<file path="src/rtl/pc_seq_pkg.sv">
// Shared constants and the pc_src action encoding for the fetch-stage PC sequencer.
package pc_seq_pkg;

  localparam int DEF_WIDTH        = 32;
  localparam int DEF_RAS_DEPTH    = 4;
  localparam int DEF_INC_STEP     = 1;
  localparam int DEF_RESET_VECTOR = 0;

  typedef enum logic [2:0] {
    PC_SRC_HOLD   = 3'd0,
    PC_SRC_LOAD   = 3'd1,
    PC_SRC_RET    = 3'd2,
    PC_SRC_CALL   = 3'd3,
    PC_SRC_JUMP   = 3'd4,
    PC_SRC_BRANCH = 3'd5,
    PC_SRC_INC    = 3'd6,
    PC_SRC_RESET  = 3'd7
  } pc_src_e;

endpackage

</file>
<file path="src/rtl/ras_stack.sv">
// Circular return-address stack: a push when full overwrites the oldest entry.
module ras_stack #(
  parameter int WIDTH     = 32,
  parameter int RAS_DEPTH = 4
) (
  input  logic             clock,
  input  logic             clear,
  input  logic             push,
  input  logic             pop,
  input  logic [WIDTH-1:0] push_data,
  output logic [WIDTH-1:0] top_data,
  output logic             empty,
  output logic             full,
  output logic             overflow_evt,
  output logic             underflow_evt
);

  localparam int PTR_W = $clog2(RAS_DEPTH);
  localparam int CNT_W = $clog2(RAS_DEPTH + 1);
  localparam logic [PTR_W-1:0] PTR_ONE  = PTR_W'(1);
  localparam logic [CNT_W-1:0] CNT_ONE  = CNT_W'(1);
  localparam logic [CNT_W-1:0] CNT_FULL = CNT_W'(RAS_DEPTH);

  logic [WIDTH-1:0] mem_r [RAS_DEPTH];
  logic [PTR_W-1:0] wr_ptr_r;
  logic [CNT_W-1:0] count_r;

  // wr_ptr_r is the next free slot, so the top entry sits one below it
  assign top_data      = mem_r[wr_ptr_r - PTR_ONE];
  assign empty         = (count_r == {CNT_W{1'b0}});
  assign full          = (count_r == CNT_FULL);
  assign overflow_evt  = push & ~pop & full;
  assign underflow_evt = pop & empty;

  // Storage, pointer and occupancy; pop takes precedence over push
  always_ff @(posedge clock or posedge clear) begin
    if (clear) begin
      for (int i = 0; i < RAS_DEPTH; i++) begin
        mem_r[i] <= {WIDTH{1'b0}};
      end
      wr_ptr_r <= {PTR_W{1'b0}};
      count_r  <= {CNT_W{1'b0}};
    end else if (pop) begin
      if (!empty) begin
        wr_ptr_r <= wr_ptr_r - PTR_ONE;
        count_r  <= count_r - CNT_ONE;
      end
    end else if (push) begin
      mem_r[wr_ptr_r] <= push_data;
      wr_ptr_r        <= wr_ptr_r + PTR_ONE;
      if (!full) begin
        count_r <= count_r + CNT_ONE;
      end
    end
  end

endmodule

</file>
<file path="src/rtl/pc_sequencer.sv">
// Fetch-stage program counter with call/return stack and sticky RAS error flags.
// Define PC_TRACE_EN to add the pc_prev and pc_src trace outputs.
module pc_sequencer
  import pc_seq_pkg::*;
#(
  parameter int                WIDTH        = DEF_WIDTH,
  parameter int                RAS_DEPTH    = DEF_RAS_DEPTH,
  parameter int                INC_STEP     = DEF_INC_STEP,
  parameter logic [WIDTH-1:0]  RESET_VECTOR = WIDTH'(DEF_RESET_VECTOR)
) (
  input  logic             clock,
  input  logic             clear,
  input  logic             stall,
  input  logic             load_en,
  input  logic [WIDTH-1:0] load_value,
  input  logic             inc_pc,
  input  logic             con,
  input  logic [WIDTH-1:0] branch_offset,
  input  logic             jump_en,
  input  logic [WIDTH-1:0] jump_target,
  input  logic             call_en,
  input  logic             ret_en,
  input  logic             err_clr,
`ifdef PC_TRACE_EN
  output logic [WIDTH-1:0] pc_prev,
  output logic [2:0]       pc_src,
`endif
  output logic [WIDTH-1:0] pc,
  output logic             ras_empty,
  output logic             ras_full,
  output logic             ras_overflow,
  output logic             ras_underflow
);

  localparam logic [WIDTH-1:0] STEP = WIDTH'(INC_STEP);

  logic [WIDTH-1:0] pc_r;
  logic [WIDTH-1:0] pc_nxt_s;
  logic [WIDTH-1:0] link_s;
  logic [WIDTH-1:0] top_s;
  pc_src_e          src_s;
  logic             push_s;
  logic             pop_s;
  logic             ovf_evt_s;
  logic             unf_evt_s;
  logic             ovf_r;
  logic             unf_r;

  assign link_s        = pc_r + STEP;
  assign pc            = pc_r;
  assign ras_overflow  = ovf_r;
  assign ras_underflow = unf_r;

  ras_stack #(
    .WIDTH     (WIDTH),
    .RAS_DEPTH (RAS_DEPTH)
  ) u_ras (
    .clock         (clock),
    .clear         (clear),
    .push          (push_s),
    .pop           (pop_s),
    .push_data     (link_s),
    .top_data      (top_s),
    .empty         (ras_empty),
    .full          (ras_full),
    .overflow_evt  (ovf_evt_s),
    .underflow_evt (unf_evt_s)
  );

  // Priority selection: exactly one action per cycle; ret beats a concurrent call
  always_comb begin
    src_s  = PC_SRC_HOLD;
    push_s = 1'b0;
    pop_s  = 1'b0;
    if (stall) begin
      src_s = PC_SRC_HOLD;
    end else if (load_en) begin
      src_s = PC_SRC_LOAD;
    end else if (ret_en) begin
      src_s = PC_SRC_RET;
      pop_s = 1'b1;
    end else if (call_en) begin
      src_s  = PC_SRC_CALL;
      push_s = 1'b1;
    end else if (jump_en) begin
      src_s = PC_SRC_JUMP;
    end else if (con) begin
      src_s = PC_SRC_BRANCH;
    end else if (inc_pc) begin
      src_s = PC_SRC_INC;
    end else begin
      src_s = PC_SRC_HOLD;
    end
  end

  // Next-pc datapath for the selected action
  always_comb begin
    pc_nxt_s = pc_r;
    case (src_s)
      PC_SRC_LOAD:   pc_nxt_s = load_value;
      PC_SRC_RET:    pc_nxt_s = ras_empty ? link_s : top_s;
      PC_SRC_CALL:   pc_nxt_s = jump_target;
      PC_SRC_JUMP:   pc_nxt_s = jump_target;
      PC_SRC_BRANCH: pc_nxt_s = pc_r + branch_offset;
      PC_SRC_INC:    pc_nxt_s = link_s;
      default:       pc_nxt_s = pc_r;
    endcase
  end

  // PC register and sticky flags; a same-cycle error event beats err_clr
  always_ff @(posedge clock or posedge clear) begin
    if (clear) begin
      pc_r  <= RESET_VECTOR;
      ovf_r <= 1'b0;
      unf_r <= 1'b0;
    end else if (!stall) begin
      pc_r  <= pc_nxt_s;
      ovf_r <= ovf_evt_s | (ovf_r & ~err_clr);
      unf_r <= unf_evt_s | (unf_r & ~err_clr);
    end
  end

`ifdef PC_TRACE_EN
  logic [WIDTH-1:0] pc_prev_r;
  logic [2:0]       pc_src_r;

  assign pc_prev = pc_prev_r;
  assign pc_src  = pc_src_r;

  // Trace of the previous pc and the action taken on the last edge
  always_ff @(posedge clock or posedge clear) begin
    if (clear) begin
      pc_prev_r <= RESET_VECTOR;
      pc_src_r  <= PC_SRC_RESET;
    end else begin
      pc_src_r <= src_s;
      if (!stall) begin
        pc_prev_r <= pc_r;
      end
    end
  end
`endif

endmodule

</file>
<file path="config.mk">
export PLATFORM = ihp-sg13g2
export DESIGN_NAME = pc_sequencer
export DESIGN_NICKNAME = d
export VERILOG_FILES = /design/src/rtl/pc_seq_pkg.sv /design/src/rtl/ras_stack.sv /design/src/rtl/pc_sequencer.sv
export SDC_FILE = /design/constraint.sdc
export NUM_CORES = 1
export LEC_CHECK = 0
export ABC_AREA = 1
export BUFFER_PORTS_ARGS = -buffer_cell sg13g2_buf_4
export CAP_MARGIN = 20
export CORE_MARGIN = 20
export CORE_UTILIZATION = 29
export DETAILED_ROUTE_END_ITERATION = 7
export GPL_ROUTABILITY_DRIVEN = 0
export PLACE_DENSITY = 0.5
export REMOVE_ABC_BUFFERS = 1
export SETUP_SLACK_MARGIN = 0.4
export SLEW_MARGIN = 15
export SYNTH_ARGS = -nofsm -noshare
export SYNTH_HDL_FRONTEND = slang
export SYNTH_SLANG_ARGS = --single-unit
</file>
<file path="constraint.sdc">
create_clock -name clock -period 7.19 [get_ports clock]
set_clock_uncertainty 0.1 [all_clocks]
set_input_delay 1.0785 -clock clock [delete_from_list [all_inputs] [get_ports clock]]
set_output_delay 1.0785 -clock clock [all_outputs]
set_load 0.02 [all_outputs]
</file>
# Yosys cells after proc, flatten, opt, wreduce, memory -nomap -nowiden
# Cells that the tools add are included.
[word_totals]
ff_bits = 167
input_bits = 106
elab_cells = 77
[classes]
add_sub_neg = 6
order_cmp = 3
n_eq_ne = 9
muxes = 29
n_bitwise = 12
n_reduce_logical = 9
[ops]
columns = ["op", "n"]
rows = [
  ["$pmux W32 S5", 1],
  ["$bwmux W128", 1],
  ["$mux W32", 4],
  ["$bmux W32 S2", 1],
  ["$demux W32 S2", 1],
  ["$mux W3", 11],
  ["$add A32 B1 Y32 const B", 1],
  ["$add A32 B32 Y32", 1],
  ["$eq A3 B3 Y1 const B", 4],
  ["$mux W1", 7],
  ["$eq A3 B2 Y1 const B", 2],
  ["$ge A3 B3 Y1 const B", 2],
  ["$mux W2", 3],
  ["$not A2 Y3", 2],
  ["$reduce_and A2 Y1", 3],
  ["$and A1 B1 Y1", 5],
  ["$reduce_bool A5 Y1", 1],
  ["$add A3 B1 Y3 const B", 1],
  ["$eq A3 B1 Y1 const B", 1],
  ["$logic_not A3 Y1", 1],
  ["$lt A3 B1 Y1 const B", 1],
  ["$not A1 Y1", 3],
  ["$reduce_and A3 Y1", 1],
  ["$sub A3 B1 Y3 const B", 1],
  ["8 further kinds", 9],
]

# Logic depth before layout (Yosys ltp)
# Gate-level depths: netlist (run 1).
[logic_depth]
depth_word = 11
ltp_mapped = 40

# Cells and area by module
# Synthesis (run 1) repeated with hierarchy kept, for this count alone.
[hier_totals]
hier_cells = 1314
area_unflattened_um2 = 18619.4
[modules_own_cells]
columns = ["mod", "n_inst", "cells_each", "area_per_inst_um2"]
rows = [
  ["ras_stack", 1, 602, 10878.5],
  ["pc_sequencer", 1, 712, 7740.9],
]

# Least setup slack after synthesis (run 1)
# No wires, ideal clock.
[synth_timing]
path_type = "in2reg"
startpoint = "in branch_offset[0]"
endpoint = "reg pc_r[30], in the netlist pc[30]"
arrival_time_ps = 3330
t_required_ps = 6966
slack_ps = 3637
stages = 34
n_path_buf = 0
path_cell_list = "nand2_1 -> o21ai_1 -> nand2_1 -> nand3_1 -> nand3_1 -> nand2b_1 -> nand3_1 -> nand2b_1 -> nand3_1 -> nand2_1 -> nand3_1 -> nand2_1 -> nand3_1 -> nand2_1 -> nand3_1 -> nand2_1 -> nand3_1 -> nand2_1 -> nand2_1 -> nand2_1 -> nand2_1 -> nand2_1 -> nand3_1 -> nand2_1 -> nand3_1 -> nand2_1 -> nand3_1 -> nand2_1 -> nand3_1 -> nand2_1 -> nor2_1 -> nor2_1 -> nand2_1 -> a21oi_1"
[synth_between]
elab_chain_cells = 2
[synth_lines]
columns = ["item", "line", "text"]
rows = [
  ["from (decl)", "pc_sequencer.sv:18", "input logic [WIDTH-1:0] branch_offset,"],
  ["$add A32 B32 Y32", "pc_sequencer.sv:104", "PC_SRC_BRANCH: pc_nxt_s = pc_r + branch_offset;"],
  ["$pmux W32 S5", "pc_sequencer.sv:99", "case (src_s)"],
  ["to (signal assigned)", "pc_sequencer.sv:117", "pc_r <= pc_nxt_s;"],
  ["to (decl)", "pc_sequencer.sv:37", "logic [WIDTH-1:0] pc_r;"],
]
# No other way between the ends.
# A chain may end at the register's enable or synchronous reset.

# Worst setup path after layout (run 1)
# Same ends and word-level chain as after synthesis.

==> flow_summary_export.csv, run 1 <==
group,metric,value,unit
critical_path,r2r-end,"pc[31]$_DFFE_PP0P_",
die,ios,142,
global_route,grt_pass1_wl,69.8,mm
clock_tree,htreeDepth,5,
critical_path,ff2ff_setup_slack,3.34,ns
detailed_routing,ant_nets,0,
logic_synthesis,synthesis.area,17500,um^2
critical_path,r2r_start,"pc[1]$_DFFE_PP0P_",
final_layout,area_delta_synth_final,21.7,%
detailed_routing,wire_per_inst,30.9,um
sta,period_share,0.557,
clock_tree,numCtsBuffers,49,
die,fp-row-count,64,
worst_hold_path,whs_path_depth,1,
logic_synthesis,synth_seq_cells,167,
power_and_ir_drop,p_leak,2480,nW
die,nWellTaps,0,
critical_path,critPathKind,"primary input to register",
logic_synthesis,yosysUniqueCellTypes,28,
final_layout,diodes,0,
die,dieArea,81700,um^2
sta,rsz0062_at_grt,"false",
sta,slew_headroom,0.742,
detailed_routing,route.detailed.drc,0,
global_route,grt_max_degree,17,
final_layout,fin_cells,1495,
clock_tree,clockBufferDepth,3,
power_and_ir_drop,pwr-share-comb,0.247,
clock_tree,cts_tree,"done",
clock_tree,root_buffer,"buf_8",
detailed_routing,drtIter0Drc,387,
final_layout,drive_above_1_share,0.146,
global_route,grt_pass1_vias,9721,
critical_path,worst-path-max-fanout,3,
clock_tree,cts_setup_buffers,0,
logic_synthesis,avgSynthCellArea,13.9,um^2
placed_design,dpl.cell_count,1439,
sta,period_minus_slack,4.01,ns
worst_hold_path,hold_path_class,"register to register",
global_route,antenna_found_initial,0,
placed_design,port_buffers,141,
worst_hold_path,holdCritStartpoint,"u_ras.count_r[0]$_DFFE_PP0P_",
final_layout,post-route-util,0.360,
run_status,status,"finished with violations",
power_and_ir_drop,finalPower,0.00395,W
worst_hold_path,holdPathEnd,"u_ras.count_r[0]$_DFFE_PP0P_",
clock_tree,postCtsResizedCells,0,
critical_path,max_stage_delay,0.18,ns
placed_design,dp_hpwl,36.4,mm
clock_tree,cts_hold_buf,0,
logic_synthesis,ys_seq_area_frac,0.467,
logic_synthesis,ys.flop_type,"dfrbpq_1",
power_and_ir_drop,pwr-share-seq,0.502,
global_route,gr-usage-metal3,0.126,
sta,drv_fanout,1,
detailed_routing,wl,46.2,mm
critical_path,cpMostUsedCell,"nand2_1",
critical_path,worstPathRequired,7.34,ns
sta,fmax,250,MHz
die,core,59300,um^2
logic_synthesis,ys_top_cells_by_area,"dfrbpq_1 47%, a21oi_1 8.7%, nor2_1 7.9%, nand2_1 7.7%, a22oi_1 6.1%",
clock_tree,clkLatencyLatePin,0.37,ns
logic_synthesis,post-synth-top-area-cell,"dfrbpq_1",
power_and_ir_drop,clkPwrFrac,0.251,
sta,worstMarginPinSlew,0.647,ns
sta,drv_slew,0,
power_and_ir_drop,p_switching,0.00107,W
power_and_ir_drop,ir_drop,1.62,mV
detailed_routing,vias_per_cell,6.13,
global_route,use_metal2,0.180,
critical_path,worst-r2r-cell-count,38,
logic_synthesis,yosysMostFrequentCell,"nor2_1",
power_and_ir_drop,swShare,0.271,
clock_tree,clkSinkCount,167,
detailed_routing,vias,9157,
global_route,grt_use_metal4,0.000106,
die,die_y,286,um
power_and_ir_drop,internal_power,0.00288,W
logic_synthesis,synth_top_area_frac,0.467,
detailed_routing,dr.pass1.iters,4,
critical_path,start_kind,"primary input",
critical_path,worst_ep_arrival_time,4.15,ns
sta,tns,0,ns
critical_path,cp_slowest_cell,"o21ai_1",
power_and_ir_drop,power_density,185,nW/um^2
logic_synthesis,synthTopCellsByCount,"190 x nor2_1, 187 x nand2_1, 169 x a21oi_1, 167 x dfrbpq_1, 124 x inv_1",
sta,hold_ws,0.186,ns
critical_path,end_kind,"register",
logic_synthesis,postSynthCellCount,1257,
die,start_util,0.295,
global_route,grt_overflow_total,0,
final_layout,fin_nets,1596,
clock_tree,path_clk_slew,0.03,ns
die,die_w,286,um
logic_synthesis,yosysWarningCount,1,
global_route,busiest_layer,"Metal2",
flow_run,cap_violations,0,
sta,hold_violations,0,
run_status,failed_checks,"fanout limit",
sta,finalSetupViolations,0,
global_route,track_usage,0.0750,
-- layer usage --
layer   wire length, um  share of wire
Metal2            24200           0.52
Metal3            21500           0.46
Metal4              509          0.011
Metal5               15        0.00032
-- cell usage in the layout (no fill, tap or decap), types with 8 or more instances in the layout --
master	instances
buf_8	33
nand2b_1	31
nor2_1	190
a21o_1	18
inv_1	131
a221oi_1	15
a22oi_1	98
nand3_1	51
dfrbpq_1	167
nor3_1	9
xnor2_1	15
nand3b_1	18
buf_16	16
nor2_2	12
a21oi_1	169
o21ai_1	24
inv_2	9
nand2_1	187
mux2_1	8
buf_1	104
nor2b_1	22
buf_4	141
-- cell type report --
cell class,instances,area [um^2]
clock buffers,49,1500
clock inverters,7,38.1
fillers,3924,38000
inverters,133,740
multi-input cells,894,8080
flip-flops and latches,167,8180
repair buffers,245,2800
-- metrics by stage --
step                worst slack (ns)  instance area, um^2
global route                    2.78                21300
detailed placement              2.80                19800
CTS                             3.22                21300
global placement                2.89                19800
finish                          3.18                21300
floorplan                       2.96                17000
-- how the worst max path moves through the flow --
stage                               endpoint  cells past startpoint              from
final                     pc[30]$_DFFE_PP0P_                     35  branch_offset[0]
after CTS                 pc[30]$_DFFE_PP0P_                     35  branch_offset[0]
after global placement    pc[30]$_DFFE_PP0P_                     35  branch_offset[0]
after floorplan            pc[0]$_DFFE_PP0P_                      1             clear
after detailed placement  pc[30]$_DFFE_PP0P_                     35  branch_offset[0]
after global routing      pc[31]$_DFFE_PP0P_                     37  branch_offset[0]
-- state kept, by name, summed over array words and instances, names as in the netlist --
name and flops:
pc 32, u_ras.mem_r 128, u_ras.wr_ptr_r 2, u_ras.count_r 3
ras_underflow 1, ras_overflow 1
-- critical path, delay by kind of cell --
kind,cells,cell delay [ns]
compound gates,2,0.24
simple gates,32,2.77
buf+inv,1,0.07
-- power by group through the flow --
stage | registers (W) | clock network (W) | logic [W]
after floorplan | 0.00199 | 0 | 0.000607
after global placement | 0.00199 | 0 | 0.000968
after detailed placement | 0.00200 | 0 | 0.000976
after CTS | 0.00199 | 0.000998 | 0.000982
after global routing | 0.00202 | 0.00104 | 0.00110
final | 0.00199 | 0.000991 | 0.000976
-- logic make-up (layout without fill, tap and decap cells) --
family          count (synthesis)  in the layout  share of synthesized area
mux                             8              8                    0.00828
buf+inv                       196            434                     0.0728
compound gates                324            324                      0.186
simple gates                  540            540                      0.248
flops                         167            167                      0.467
xor+xnor                       22             22                     0.0182
No activity file was read; power rests on OpenSTA's default activity.
==> inputs of run 2 (changes only) <==
==> constraint.sdc (replaced) <==
create_clock -name clock -period 3.99 [get_ports clock]
set_clock_uncertainty 0.1 [all_clocks]
set_input_delay 0.5985 -clock clock [delete_from_list [all_inputs] [get_ports clock]]
set_output_delay 0.5985 -clock clock [all_outputs]
set_load 0.02 [all_outputs]
==> run 2 against run 1 <==
  * The run still ends with fanout limit unresolved
  * Final cell count up 3.3%
  * Clock-buffer cell count is the same
  * Clock power increased by 79%
  * Sequential cell count unchanged
  * Sequential power rose by 80%
  * Combinational power increased by 86%
  * Highest routed layer unchanged
==> flow_summary_export.csv, run 2 (synthesis results as in run 1) <==
group,metric,value,unit
critical_path,cpMostUsedCell,"nor2_2",
detailed_routing,wire_per_inst,30.4,um
global_route,antenna_found_initial,0,
critical_path,worstSetupEndpoint,"pc[31]$_DFFE_PP0P_",
die,fp-row-count,64,
sta,worstMarginPinSlew,0.442,ns
global_route,grt_pass1_vias,9722,
clock_tree,clockBufferDepth,3,
final_layout,top_register,"u_ras.mem_r",
die,core,59300,um^2
critical_path,cp_slowest_cell,"dfrbpq_2",
global_route,grt_max_degree,17,
final_layout,layout_common_cells,"187 x nor2_1, 175 x nand2_1, 168 x a21oi_1",
die,die_w,286,um
critical_path,critPathKind,"register to register",
global_route,grt_use_metal4,0,
detailed_routing,vias_per_cell,6.07,
sta,period_minus_slack,3.44,ns
worst_hold_path,hold_path_class,"register to register",
worst_hold_path,whs_path_depth,1,
final_layout,largest_reg_flops,128,
power_and_ir_drop,swShare,0.273,
clock_tree,root_buffer,"buf_8",
power_and_ir_drop,pwr-share-seq,0.500,
global_route,use_metal2,0.183,
critical_path,end_kind,"register",
critical_path,critPathLaunch,"pc[1]$_DFFE_PP0P_",
global_route,busiest_layer,"Metal2",
detailed_routing,vias,9369,
detailed_routing,ant_nets,0,
sta,finalSetupViolations,0,
global_route,gr-usage-metal3,0.123,
critical_path,ff2ff_setup_slack,0.55,ns
placed_design,dpl.cell_count,1446,
clock_tree,htreeDepth,5,
placed_design,port_buffers,141,
final_layout,fillCellCount,3924,
global_route,track_usage,0.0750,
clock_tree,cts_tree,"done",
flow_run,cap_violations,0,
power_and_ir_drop,power_density,329,nW/um^2
power_and_ir_drop,clkPwrFrac,0.247,
die,start_util,0.295,
final_layout,final_common_cell,"nor2_1",
clock_tree,numCtsBuffers,49,
sta,drv_slew,0,
critical_path,start_kind,"register",
critical_path,worst_ep_arrival_time,3.59,ns
power_and_ir_drop,p_switching,0.00196,W
global_route,grt_overflow_total,0,
critical_path,worstPathRequired,4.14,ns
detailed_routing,dr.pass1.iters,4,
sta,rsz0062_at_grt,"true",
critical_path,r2r-end,"pc[31]$_DFFE_PP0P_",
critical_path,worst-r2r-cell-count,38,
clock_tree,clkSinkCount,167,
sta,slew_headroom,0.824,
die,die_y,286,um
power_and_ir_drop,internal_power,0.00522,W
sta,fmax,291,MHz
die,dieArea,81700,um^2
clock_tree,path_clk_slew,0.03,ns
power_and_ir_drop,ir_drop,11.7,mV
run_status,failed_checks,"fanout limit",
critical_path,max_stage_delay,0.21,ns
sta,hold_violations,0,
detailed_routing,wl,47.0,mm
final_layout,diodes,0,
global_route,grt_pass1_wl,69.8,mm
final_layout,fin_cells,1544,
detailed_routing,route.detailed.drc,0,
die,ios,142,
sta,tns,0,ns
sta,drv_fanout,1,
clock_tree,clkLatencyLatePin,0.38,ns
placed_design,dp_hpwl,37.1,mm
critical_path,worst-path-max-fanout,6,
final_layout,area_delta_synth_final,24.4,%
sta,period_share,0.863,
final_layout,fin_nets,1645,
die,nWellTaps,0,
detailed_routing,drtIter0Drc,376,
power_and_ir_drop,pwr-share-comb,0.253,
run_status,status,"finished with violations",
critical_path,r2r_start,"pc[1]$_DFFE_PP0P_",
final_layout,drive_above_1_share,0.159,
power_and_ir_drop,p_leak,2450,nW
-- run 2: layout make-up --
class	count	area [um^2]	area share
clock buffers	49	1500	0.0690
clock inverters	7	38.1	0.00175
inverters	133	755	0.0346
multi-input cells	894	8150	0.374
flip-flops and latches	167	8190	0.375
repair buffers	294	3180	0.146
-- run 2: critical path, delay by kind of cell (launching register included) --
kind	cells	cell delay, ns
AND/OR/NAND/NOR	26	2.20
XOR/XNOR	1	0.11
AO/OA/AOI/OAI	2	0.25
buffers and inverters	9	0.41
flip-flops	1	0.21
-- run 2: per-stage QoR --
stage | utilization | hold slack, ns | total power [W] | setup WS [ns] | instance area (um^2)
finish | 0.368 | 0.188 | 0.00718 | 0.548 | 21800
global route | 0.368 | 0.207 | 0.00755 | 0.175 | 21800
CTS | 0.361 | 0.190 | 0.00715 | 0.368 | 21400
detailed placement | 0.335 | 0.183 | 0.00537 | 0.0924 | 19800
global placement | 0.335 | 0.179 | 0.00535 | 0.214 | 19800
floorplan | - | 0.166 | 0.00468 | 0.244 | 17000
-- run 2: worst min-delay path by stage --
stage,start,slack [ns],to
5_1_grt,u_ras.count_r[0]$_DFFE_PP0P_,0.21,u_ras.count_r[0]$_DFFE_PP0P_
3_5_place_dp,u_ras.count_r[0]$_DFFE_PP0P_,0.18,u_ras.count_r[0]$_DFFE_PP0P_
6_report,u_ras.count_r[0]$_DFFE_PP0P_,0.19,u_ras.count_r[0]$_DFFE_PP0P_
4_1_cts,u_ras.count_r[0]$_DFFE_PP0P_,0.19,u_ras.count_r[0]$_DFFE_PP0P_
2_1_floorplan,u_ras.count_r[0]$_DFFE_PP0P_,0.17,u_ras.count_r[0]$_DFFE_PP0P_
3_3_place_gp,u_ras.count_r[0]$_DFFE_PP0P_,0.18,u_ras.count_r[0]$_DFFE_PP0P_
-- run 2: power by group through the flow --
stage	clock [W]	combinational [W]	sequential, W
finish	0.00177	0.00182	0.00359
CTS	0.00178	0.00179	0.00359
detailed placement	0	0.00177	0.00360
global route	0.00186	0.00205	0.00365
floorplan	0	0.00109	0.00359
global placement	0	0.00176	0.00359
-- run 2: timing repair --
action	CTS	global route
hold buffers	0	0
resized for setup	5	27
gates cloned	0	0
setup endpoints to repair	13	31
pin swaps	3	23
setup buffers	2	40
endpoints found under the hold margin	0	0
-- run 2: metal layers --
layer   routed length [um]  vias up
Metal4                 764        2
Metal3               21300      113
Metal1                   -     4915
Metal2               24900     4339
Metal5                   1        -
